## src/rtl/usb3_ext_in_feeder.sv

```systemverilog
// usb3_ext_in_feeder: packs a 32-bit stream into protocol-layer IN buffers and commits each packet
module usb3_ext_in_feeder #(
   parameter int MAX_WORDS = 256
) (
   input  logic        local_clk,
   input  logic        reset_n,
   input  logic [31:0] s_data,
   input  logic        s_valid,
   input  logic        s_last,
   input  logic [1:0]  s_last_bytes,
   output logic        s_ready,
   output logic [8:0]  buf_in_addr,
   output logic [31:0] buf_in_data,
   output logic        buf_in_wren,
   input  logic        buf_in_ready,
   output logic        buf_in_commit,
   output logic [10:0] buf_in_commit_len,
   input  logic        buf_in_commit_ack,
   output logic        busy,
   output logic [15:0] pkt_count
);
   typedef enum logic [1:0] {IDLE, FILL, COMMIT, RELEASE} state_t;
   state_t state, state_nxt;
   logic [8:0] word_idx;
   logic accept, close, ack_hs;
   logic [10:0] beat_len;
   assign s_ready = state == FILL;
   assign busy = state != IDLE;
   assign accept = s_valid & s_ready;
   assign close = s_last | (word_idx == 9'(MAX_WORDS - 1));
   assign ack_hs = (state == COMMIT) & buf_in_commit & buf_in_commit_ack;
   // byte length if this beat closes the packet; a short final word only counts when s_last
   assign beat_len = {word_idx, 2'b00} + ((s_last && s_last_bytes != 2'd0) ? {9'd0, s_last_bytes} : 11'd4);
   // state register
   always_ff @(posedge local_clk) begin
      if (!reset_n) state <= IDLE;
      else state <= state_nxt;
   end
   // next state; commit ack only counts once the commit request is actually up
   always_comb begin
      state_nxt = state;
      case (state)
         IDLE:    state_nxt = buf_in_ready ? FILL : IDLE;
         FILL:    state_nxt = (accept && close) ? COMMIT : FILL;
         COMMIT:  state_nxt = ack_hs ? RELEASE : COMMIT;
         RELEASE: state_nxt = buf_in_commit_ack ? RELEASE : IDLE;
         default: state_nxt = IDLE;
      endcase
   end
   // buffer write port, packet length capture, commit request and packet counter
   always_ff @(posedge local_clk) begin
      if (!reset_n) begin
         word_idx          <= '0;
         buf_in_addr       <= '0;
         buf_in_data       <= '0;
         buf_in_wren       <= 1'b0;
         buf_in_commit     <= 1'b0;
         buf_in_commit_len <= '0;
         pkt_count         <= '0;
      end else begin
         buf_in_wren <= accept;
         if (state == IDLE && buf_in_ready) begin
            word_idx          <= '0;
            buf_in_commit_len <= '0;
         end
         if (accept) begin
            buf_in_addr <= word_idx;
            buf_in_data <= s_data;
            word_idx    <= word_idx + 9'd1;
            if (close) buf_in_commit_len <= beat_len;
         end
         if (state == COMMIT) buf_in_commit <= !ack_hs;
         if (ack_hs) pkt_count <= pkt_count + 16'd1;
      end
   end
endmodule

```

## config.mk

```make
export PLATFORM = asap7
export DESIGN_NAME = usb3_ext_in_feeder
export DESIGN_NICKNAME = d
export VERILOG_FILES = /design/src/rtl/usb3_ext_in_feeder.sv
export SDC_FILE = /design/constraint.sdc
export NUM_CORES = 1
export LEC_CHECK = 0
export ABC_AREA = 1
export ABC_CLOCK_PERIOD_IN_PS = 1050
export BUFFER_PORTS_ARGS = -buffer_cell BUFx2_ASAP7_75t_R
export CELL_PAD_IN_SITES_DETAIL_PLACEMENT = 0
export CELL_PAD_IN_SITES_GLOBAL_PLACEMENT = 1
export CORE_MARGIN = 3
export CORE_UTILIZATION = 45
export CORNER = WC
export DETAILED_ROUTE_END_ITERATION = 10
export PLACE_DENSITY = 0.92
export RECOVER_POWER = 25
export SLEW_MARGIN = 20
export SYNTH_ARGS = -nofsm -noshare
export SYNTH_HDL_FRONTEND = slang
export SYNTH_SLANG_ARGS = --single-unit
```

## constraint.sdc

```tcl
# times in ps, capacitances in fF
create_clock -name local_clk -period 1050 [get_ports local_clk]
set_input_delay 52.5 -clock local_clk [delete_from_list [all_inputs] [get_ports local_clk]]
set_output_delay 52.5 -clock local_clk [all_outputs]
set_load 1 [all_outputs]
```

==> results.toml, run 1 <==
[outcome]
outcome = "finished clean"

[cts]
cts_tree = "done"
cts.sinks = 81
clock-root-buffer = "BUFx4"
clk_latency_ps = 95
post-cts-setup-buffers = 0
ctsHtreeMaxLevel = 3
clk_path_buf_depth = 2
cts.repair.resized = 0
cts_buffers = 9
cts_hold_buf = 33
clk_pin_slew_ps = 40

[logic_synthesis]
synth_top_area_share_pct = 41.4
ys_warn_count = 1
synth_area_leaders = "DFFHQNx1 41%, OA21x2 14%, INVx1 7.5%"
syn-cell-area_um2 = 57.0
yosys.area.top_type = "DFFHQNx1"
synth_cell_types = 27
avgSynthCellArea_um2 = 0.122
ys_seq_elements = 81
syn-num-nets = 509
synthCells = 469
synth-seq-area-share_pct = 41.4

[setup_path]
critPathLaunchType = "flop"
worst-path-buf-inv = 3
crit_required_ps = 1140
crit_path_cell_trace = "INVx1 -> AND3x4 -> NAND2x1 -> NOR2x1 -> AO21x1 -> BUFx2 -> INVx3 -> AOI21x1 -> NOR2x1"
crit_arrival_ps = 636
cpPeakStageDelay_ps = 111
critPathCaptureType = "flop"
crit_family = "simple AND/OR/NAND/NOR gates"
path_common_cell = "NOR2x1"
worst-setup-path-type = "reg -> reg"
worst_path_max_delay_cell = "DFFHQNx1"
critPathMaxFanout = 51

[die]
placementRows = 40
io_pins = 112
start_util_pct = 47.0
fp.dieW_um = 17.3
core_um2 = 121
die_h_um = 17.3
die_area_um2 = 298

[sta]
maxSlewHeadroom_pct = 20.9
worstMarginPinSlew_ps = 253
maxSlewViolCount = 0
setup_viol = 0
fin_crit_sh_pct = 52.0
hold_violations = 0
min_period_ps = 546
setup_tns_ps = 0
rsz0062_at_grt = "no"
fmax_ghz = 1.83
fin_skew_ps = 6.71

[power]
leakage_nw = 959
power_density_nw_per_um2 = 2290
vdd_ir_drop_max_mv = 1.17
finalPower_mw = 0.162

[finish]
fillers = 666
multi_input_area_um2 = 26.6
drive_gt1_share_pct = 45.5
insertedDiodeCount = 0
layout.nets = 641
areaGrowthSynthToFinish_pct = 23.9
post-route-cell-area_um2 = 70.7
seq_area_um2 = 23.6

[placement]
place.gp.congestion = 0.537
detailed_place_hpwl_mm = 1.03
placed_cell_area_um2 = 65.4
port_buffers = 111

[routing]
firstDrtPassIters = 2
detail-route-antenna-nets = 0
vias_per_cell = 6.09
route.vias.total = 4179
wl_mm = 1.35
drt_iter0_markers = 89
drc = 0
avgRoutedWirePerCell_um = 1.97

[worst_hold_path]
hp-class = "in -> reg"

[global_route]
gr-usage-all-layers_pct = 5.47
grt_pass1_vias = 4024
grt_max_degree = 52
grt.overflow.total = 0
grt_pass1_wl_mm = 2.09

[run]
cap_violations = 0
[final timing paths]
check / slack (ps) / startpoint / endpoint / cells after the start
setup / recovery: 504 / state[0]$_SDFF_PN0_ / buf_in_commit_len[9]$_SDFF_PN0_ / 9
hold / removal: 15 / s_data[0] / buf_in_data[0]$_SDFFE_PN0P_ / 3
setup reg to reg: 504 / state[0]$_SDFF_PN0_ / buf_in_commit_len[9]$_SDFF_PN0_ / 9
hold reg to reg: 97 / pkt_count[15]$_SDFFE_PN0P_ / pkt_count[15]$_SDFFE_PN0P_ / 2
[layer usage]
| layer | vias up | wire length (um) | GRT usage, % |
|---|---|---|---|
| M7 | - | 0 | 0 |
| M6 | 0 | 0 | 0 |
| M5 | 0 | 106 | 3.17 |
| M4 | 80 | 169 | 3.42 |
| M3 | 218 | 622 | 10.4 |
| M2 | 2143 | 454 | 10.0 |
| M1 | 1738 | - | - |
[Yosys cell counts]
cell / instances
OA211x2: 6
AND3x4: 2
BUFx6f: 1
AO32x1: 1
NAND2x2: 1
AOI21x1: 17
DFFHQNx1: 81
AOI211x1: 2
AND4x1: 2
AND2x2: 10
OR3x1: 6
NOR2x2: 3
AO21x1: 18
OAI21x1: 17
BUFx2: 25
AND3x1: 20
INVx1: 98
XOR2x2: 4
NAND2x1: 28
INVx3: 1
INVx2: 4
OA21x2: 80
NOR2x1: 31
BUFx12f: 1
NOR3x1: 4
NAND3x1: 5
AO22x1: 1
[worst min-delay path: stages]
cell and delay (ps):
BUFx2 23, BUFx2 26, OA21x2 34
[through the flow]
step | setup slack (ps) | hold WS, ps | cells | util (%)
2_1_floorplan | 647 | 56.4 | 469 | -
3_3_place_gp | 524 | 95.3 | 635 | 53.9
3_5_place_dp | 512 | 95.3 | 635 | 53.9
4_1_cts | 507 | 11.1 | 684 | 58.0
5_1_grt | 476 | 8.09 | 686 | 58.2
6_report | 504 | 14.6 | 686 | 58.2
[cells in the final DEF (no fill, tap or decap)]
| cell type | instances |
|---|---|
| INVx1 | 97 |
| INVx3 | 1 |
| AND3x4 | 2 |
| BUFx2 | 147 |
| NOR2x1 | 31 |
| INVx6 | 2 |
| BUFx4 | 9 |
| NAND2x1 | 28 |
| AOI21x1 | 17 |
| NAND2x2 | 1 |
| NOR3x1 | 4 |
| AOI211x1 | 2 |
| DFFHQNx1 | 81 |
| OR3x1 | 6 |
| BUFx6f | 1 |
| AO21x1 | 18 |
| NOR2x2 | 3 |
| AO22x1 | 1 |
| INVx2 | 5 |
| AND4x1 | 2 |
| XOR2x2 | 4 |
| AND2x2 | 10 |
| BUFx10 | 3 |
| AND3x1 | 20 |
| OA211x2 | 6 |
| OAI21x1 | 17 |
| OA21x2 | 80 |
| NAND3x1 | 5 |
| BUFx24 | 2 |
| AO32x1 | 1 |
[flip-flops by register name (all words and copies together) (netlist names)]
name and flops:
state 2, buf_in_addr 9, word_idx 9, buf_in_commit 1, buf_in_commit_len 11, buf_in_data 32
buf_in_wren 1, pkt_count 16
[where the power goes]
| group | internal (mW) | switching, mW |
|---|---|---|
| clock network | 0.0351 | 0.0262 |
| logic | 0.0120 | 0.0108 |
| registers | 0.0758 | 0.00113 |
| total | 0.123 | 0.0382 |
[cell type report]
class	instances	area share (%)
clock inverter	2	0.330
timing repair buffer	148	15.6
sequential	81	33.4
clock buffer	14	3.22
tap	80	3.30
inverter	103	6.52
multi-input combinational	258	37.6
[cell families (layout without fill, tap and decap cells)]
group,after synthesis,count (layout),share of synthesized area [%]
buffers and inverters,130,267,12.0
DFF,81,81,41.4
xor gates and xnor gates,4,4,1.12
and+or+nand+nor,112,112,19.2
AOI/OAI and AO/OA,142,142,26.3
Note: power is estimated with default switching activity, not from simulation.
==> run 2, diff against run 1 <==
--- a/config.mk
+++ b/config.mk
@@ -6,15 +6,15 @@
 export NUM_CORES = 1
 export LEC_CHECK = 0
 export ABC_AREA = 1
-export ABC_CLOCK_PERIOD_IN_PS = 1050
+export ABC_CLOCK_PERIOD_IN_PS = 552
 export BUFFER_PORTS_ARGS = -buffer_cell BUFx2_ASAP7_75t_R
 export CELL_PAD_IN_SITES_DETAIL_PLACEMENT = 0
 export CELL_PAD_IN_SITES_GLOBAL_PLACEMENT = 1
 export CORE_MARGIN = 3
-export CORE_UTILIZATION = 45
+export CORE_UTILIZATION = 41
 export CORNER = WC
 export DETAILED_ROUTE_END_ITERATION = 10
-export PLACE_DENSITY = 0.92
+export PLACE_DENSITY = 0.86
 export RECOVER_POWER = 25
 export SLEW_MARGIN = 20
 export SYNTH_ARGS = -nofsm -noshare
==> constraint.sdc (replaced) <==
# times in ps, capacitances in fF
create_clock -name local_clk -period 552 [get_ports local_clk]
set_input_delay 27.6 -clock local_clk [delete_from_list [all_inputs] [get_ports local_clk]]
set_output_delay 27.6 -clock local_clk [all_outputs]
set_load 1 [all_outputs]
==> run 2 against run 1 <==
First-iteration DRC count rose by 11%. Design area rose by 3.2%. Wire length rose by 3.1%.
==> results.toml, run 2 (synthesis gave the netlist of run 1 again) <==
[outcome]
outcome = "finished clean"

[die]
core_um2 = 133
placementRows = 42
io_pins = 112
fp.dieW_um = 17.8
die_h_um = 17.8
die_area_um2 = 317
start_util_pct = 42.9

[run]
cap_violations = 0

[setup_path]
worst-setup-path-type = "reg -> reg"
cpPeakStageDelay_ps = 111
crit_required_ps = 622
critPathLaunchType = "flop"
regToRegStartpoint = "state[0]$_SDFF_PN0_"
crit_path_cell_trace = "INVx1 -> AND3x4 -> NAND2x1 -> NOR2x1 -> AO21x1 -> BUFx2 -> OAI21x1 -> AOI21x1"
critPathMaxFanout = 26
crit_family = "buffers and inverters"
critPathCaptureType = "flop"
worst_path_max_delay_cell = "DFFHQNx1"
crit_path_start = "state[0]$_SDFF_PN0_"
worst-path-buf-inv = 2
crit_arrival_ps = 579

[placement]
detailed_place_hpwl_mm = 1.06
place.gp.congestion = 0.545
dpl_worst_slack_ps = 49.0
port_buffers = 111

[finish]
largest_reg_flops = 32
areaGrowthSynthToFinish_pct = 27.9
drive_gt1_share_pct = 48.8
fillers = 692
layout_common_cells = "186 x BUFx2, 97 x INVx1, 81 x DFFHQNx1"
insertedDiodeCount = 0
layout_commonest_cell = "BUFx2"
layout.nets = 679
top_register = "buf_in_data"
reg_top3 = "buf_in_data (32), pkt_count (16), buf_in_commit_len (11)"

[cts]
cts_buffers = 9
clock-root-buffer = "BUFx4"
cts.sinks = 81
cts_tree = "done"
post-cts-setup-buffers = 0
clk_pin_slew_ps = 37
ctsHtreeMaxLevel = 3
clk_latency_ps = 93
clk_path_buf_depth = 2

[routing]
avgRoutedWirePerCell_um = 1.91
drc = 0
wl_mm = 1.39
drt_iter0_markers = 99
vias_per_cell = 5.97
detail-route-antenna-nets = 0
route.vias.total = 4346
firstDrtPassIters = 4

[sta]
setup_viol = 0
fin_skew_ps = 5.96
worstMarginPinSlew_ps = 201
hold_violations = 0
fmax_ghz = 1.96
min_period_ps = 509
maxSlewViolCount = 0
setup_tns_ps = 0
worst_slack_ps = 42.9
rsz0062_at_grt = "no"
fin_crit_sh_pct = 92.2
maxSlewHeadroom_pct = 37.3

[global_route]
grt.overflow.total = 0
grt_pass1_vias = 4302
grt_max_degree = 42
gr-usage-all-layers_pct = 5.33
grt_pass1_wl_mm = 2.16

[power]
vdd_ir_drop_max_mv = 1.64
leakage_nw = 981
power_density_nw_per_um2 = 4040

[worst_hold_path]
hp-start = "buf_in_commit_ack"
hp-class = "in -> reg"
==> run 2: repair_timing <==
item	4_1_cts	5_1_grt
resized for setup	0	0
hold buffers	70	0
hold endpoints to repair	35	0
==> run 2: area by class of cell <==
| type | count | area (um^2) | area share, % |
|---|---|---|---|
| clock buffer | 14 | 1.91 | 2.62 |
| timing repair buffer | 186 | 13.6 | 18.6 |
| multi-input combinational | 258 | 26.6 | 36.5 |
| inverter | 103 | 4.61 | 6.32 |
| clock inverter | 2 | 0.175 | 0.240 |
| sequential | 81 | 23.6 | 32.4 |
| tap | 84 | 2.45 | 3.36 |
==> run 2: per-layer routing <==
metal	GRT usage, %	vias to the layer above	wire length (um)
M1	-	1814	-
M2	9.20	2212	446
M3	10.5	223	657
M4	3.30	95	165
M5	3.22	2	125
M6	0	0	0
M7	0	-	0
==> run 2: where the power goes <==
part | internal, mW | total, mW | switching [mW]
clock | 0.0532 | 0.101 | 0.0472
sequential | 0.144 | 0.147 | 0.00213
combinational | 0.0249 | 0.0472 | 0.0216
==> run 2: path summary, 6_finish.rpt <==
path                                           to  slack, ps  depth (start not counted)
hold reg to reg        pkt_count[15]$_SDFFE_PN0P_         97                          2
setup / recovery  buf_in_commit_len[5]$_SDFF_PN0_         43                          8
hold / removal         pkt_count[11]$_SDFFE_PN0P_          6                          5
setup reg to reg  buf_in_commit_len[5]$_SDFF_PN0_         43                          8
==> run 2: tightest hold or removal path, delay by kind of cell <==
| kind | cells | cell delay (ps) |
|---|---|---|
| buffers and inverters | 1 | 26 |
| AND/OR/NAND/NOR | 2 | 42 |
| AO/OA/AOI/OAI | 2 | 26 |
==> run 2: through the flow <==
stage / hold slack [ps] / util [%] / total power [mW] / cells / instance area, um^2
after floorplan: 31.5 / - / 0.181 / 469 / 57.0
after global placement: 70.4 / 49.5 / 0.193 / 642 / 65.8
after detailed placement: 70.5 / 49.5 / 0.194 / 642 / 65.8
after CTS: 2.23 / 54.9 / 0.296 / 728 / 72.9
after global routing: 2.28 / 54.9 / 0.303 / 728 / 72.9
final: 5.52 / 54.9 / 0.294 / 728 / 72.9
==> run 3, diff against run 2 <==
--- a/config.mk
+++ b/config.mk
@@ -13,6 +13,7 @@
 export CORE_MARGIN = 3
 export CORE_UTILIZATION = 41
 export CORNER = WC
+export CTS_BUF_LIST = BUFx16f_ASAP7_75t_R
 export DETAILED_ROUTE_END_ITERATION = 10
 export PLACE_DENSITY = 0.86
 export RECOVER_POWER = 25
==> run 3 against run 2 <==
Via count shrank 4.2%. Total power grew 19%. Sequential share of layout area grew 0.54 points. Global-route usage shrank 0.13 points. Wire length shrank 2.4%. Sequential cell count is the same. Worst hold slack gained 18 ps. Core utilization shrank 0.90 points. Design area shrank 1.6%. Critical endpoint unchanged.
==> results.toml, run 3 (synthesis gave the netlist of run 1 again) <==
[finish]
drive_gt1_share_pct = 45.3
layout_commonest_cell = "BUFx2"
insertedDiodeCount = 0
reg_top3 = "buf_in_data (32), pkt_count (16), buf_in_commit_len (11)"
areaGrowthSynthToFinish_pct = 25.8
top_register = "buf_in_data"
layout_common_cells = "147 x BUFx2, 99 x INVx1, 81 x DFFHQNx1"
layout.nets = 642
final_util_pct = 54.0
largest_reg_flops = 32

[die]
fp.dieW_um = 17.8
core_um2 = 133
io_pins = 112
placementRows = 42
die_area_um2 = 317
die_h_um = 17.8
start_util_pct = 42.9

[setup_path]
worst_path_max_delay_cell = "DFFHQNx1"
critPathCaptureType = "flop"
crit_required_ps = 591
crit_path_cell_trace = "INVx1 -> AND3x4 -> NAND2x1 -> NOR2x1 -> AO21x1 -> BUFx2 -> OAI21x1 -> AOI21x1"
crit_arrival_ps = 545
critPathMaxFanout = 26
critPathLaunchType = "flop"
worst-setup-path-type = "reg -> reg"
crit_family = "buffers and inverters"
cpPeakStageDelay_ps = 104
worst-path-buf-inv = 2

[cts]
cts.sinks = 81
clk_latency_ps = 65
ctsHtreeMaxLevel = 3
cts_buffers = 9
clock-root-buffer = "BUFx16f"
clk_path_buf_depth = 2
clk_pin_slew_ps = 16
cts_tree = "done"

[routing]
drt_iter0_markers = 101
detail-route-antenna-nets = 0
route.vias.total = 4165
avgRoutedWirePerCell_um = 1.97
wl_mm = 1.36
vias_per_cell = 6.03
drc = 0
firstDrtPassIters = 4

[sta]
maxSlewViolCount = 0
worst_slack_ps = 46.1
fin_crit_sh_pct = 91.6
maxSlewHeadroom_pct = 43.2
min_period_ps = 506
fin_skew_ps = 4.26
fmax_ghz = 1.98
setup_viol = 0
hold_violations = 0
setup_tns_ps = 0
rsz0062_at_grt = "no"
hold_slack_ps = 23.7
worstMarginPinSlew_ps = 182

[global_route]
grt_max_degree = 42
grt_pass1_wl_mm = 2.11
grt_pass1_vias = 4161
gr-usage-all-layers_pct = 5.20
grt.overflow.total = 0

[placement]
port_buffers = 111
dpl_worst_slack_ps = 49.0
place.gp.congestion = 0.545
detailed_place_hpwl_mm = 1.06

[outcome]
outcome = "finished clean"

[power]
leakage_nw = 983
vdd_ir_drop_max_mv = 2.10
power_density_nw_per_um2 = 4870

[worst_hold_path]
hp-class = "in -> reg"

[run]
cap_violations = 0
==> run 3: changes by cell type in the layout (fill, tap and decap cells not counted), sizes merged <==
cell	delta
INV	+4
BUF	-41
==> run 3: path summary, 6_finish.rpt <==
| kind | startpoint | end | slack, ps | depth (start not counted) |
|---|---|---|---|---|
| hold reg to reg | pkt_count[15]$_SDFFE_PN0P_ | pkt_count[15]$_SDFFE_PN0P_ | 97 | 2 |
| setup reg to reg | state[0]$_SDFF_PN0_ | buf_in_commit_len[5]$_SDFF_PN0_ | 46 | 8 |
| hold / removal | s_last_bytes[1] | buf_in_commit_len[1]$_SDFF_PN0_ | 24 | 4 |
| setup / recovery | state[0]$_SDFF_PN0_ | buf_in_commit_len[5]$_SDFF_PN0_ | 46 | 8 |
==> run 3: layout make-up <==
| type | instances | area [um^2] |
|---|---|---|
| fillers | 691 | 61.1 |
| multi-input cells | 258 | 26.6 |
| flip-flops and latches | 81 | 23.6 |
| repair buffers | 149 | 10.9 |
| inverters | 103 | 4.61 |
| clock buffers | 10 | 3.21 |
| well taps | 84 | 2.45 |
| clock inverters | 6 | 0.379 |
==> run 3: repair_timing <==
action                    CTS  global route
hold buffers               31             2
setup buffers               0             0
resized for setup           0             0
hold endpoints to repair   31             2
==> run 3: stage by stage <==
step	power (mW)	instances	cell area, um^2
after floorplan	0.181	469	57.0
after global placement	0.193	642	65.8
after detailed placement	0.194	642	65.8
after CTS	0.352	689	71.6
after global routing	0.359	691	71.7
final	0.349	691	71.7
==> run 3: worst min-delay path: stages <==
cell and delay (ps):
BUFx2 23, INVx1 15, OR3x1 26, AOI21x1 14
==> run 3: metal layers <==
metal | share of wire (%) | vias to the layer above | wire length (um) | global-route usage [%]
M1 | - | 1740 | - | -
M2 | 32 | 2116 | 441 | 9.10
M3 | 46 | 213 | 630 | 10.0
M4 | 12 | 94 | 168 | 3.43
M5 | 8.8 | 2 | 119 | 3.09
M6 | 0 | 0 | 0 | 0
M7 | 0 | - | 0 | 0
==> run 3: power by group <==
part / total [mW] / switching (mW) / internal, mW
sequential: 0.149 / 0.00213 / 0.147
combinational: 0.0437 / 0.0206 / 0.0224
clock: 0.157 / 0.0571 / 0.0996
total: 0.349 / 0.0799 / 0.269
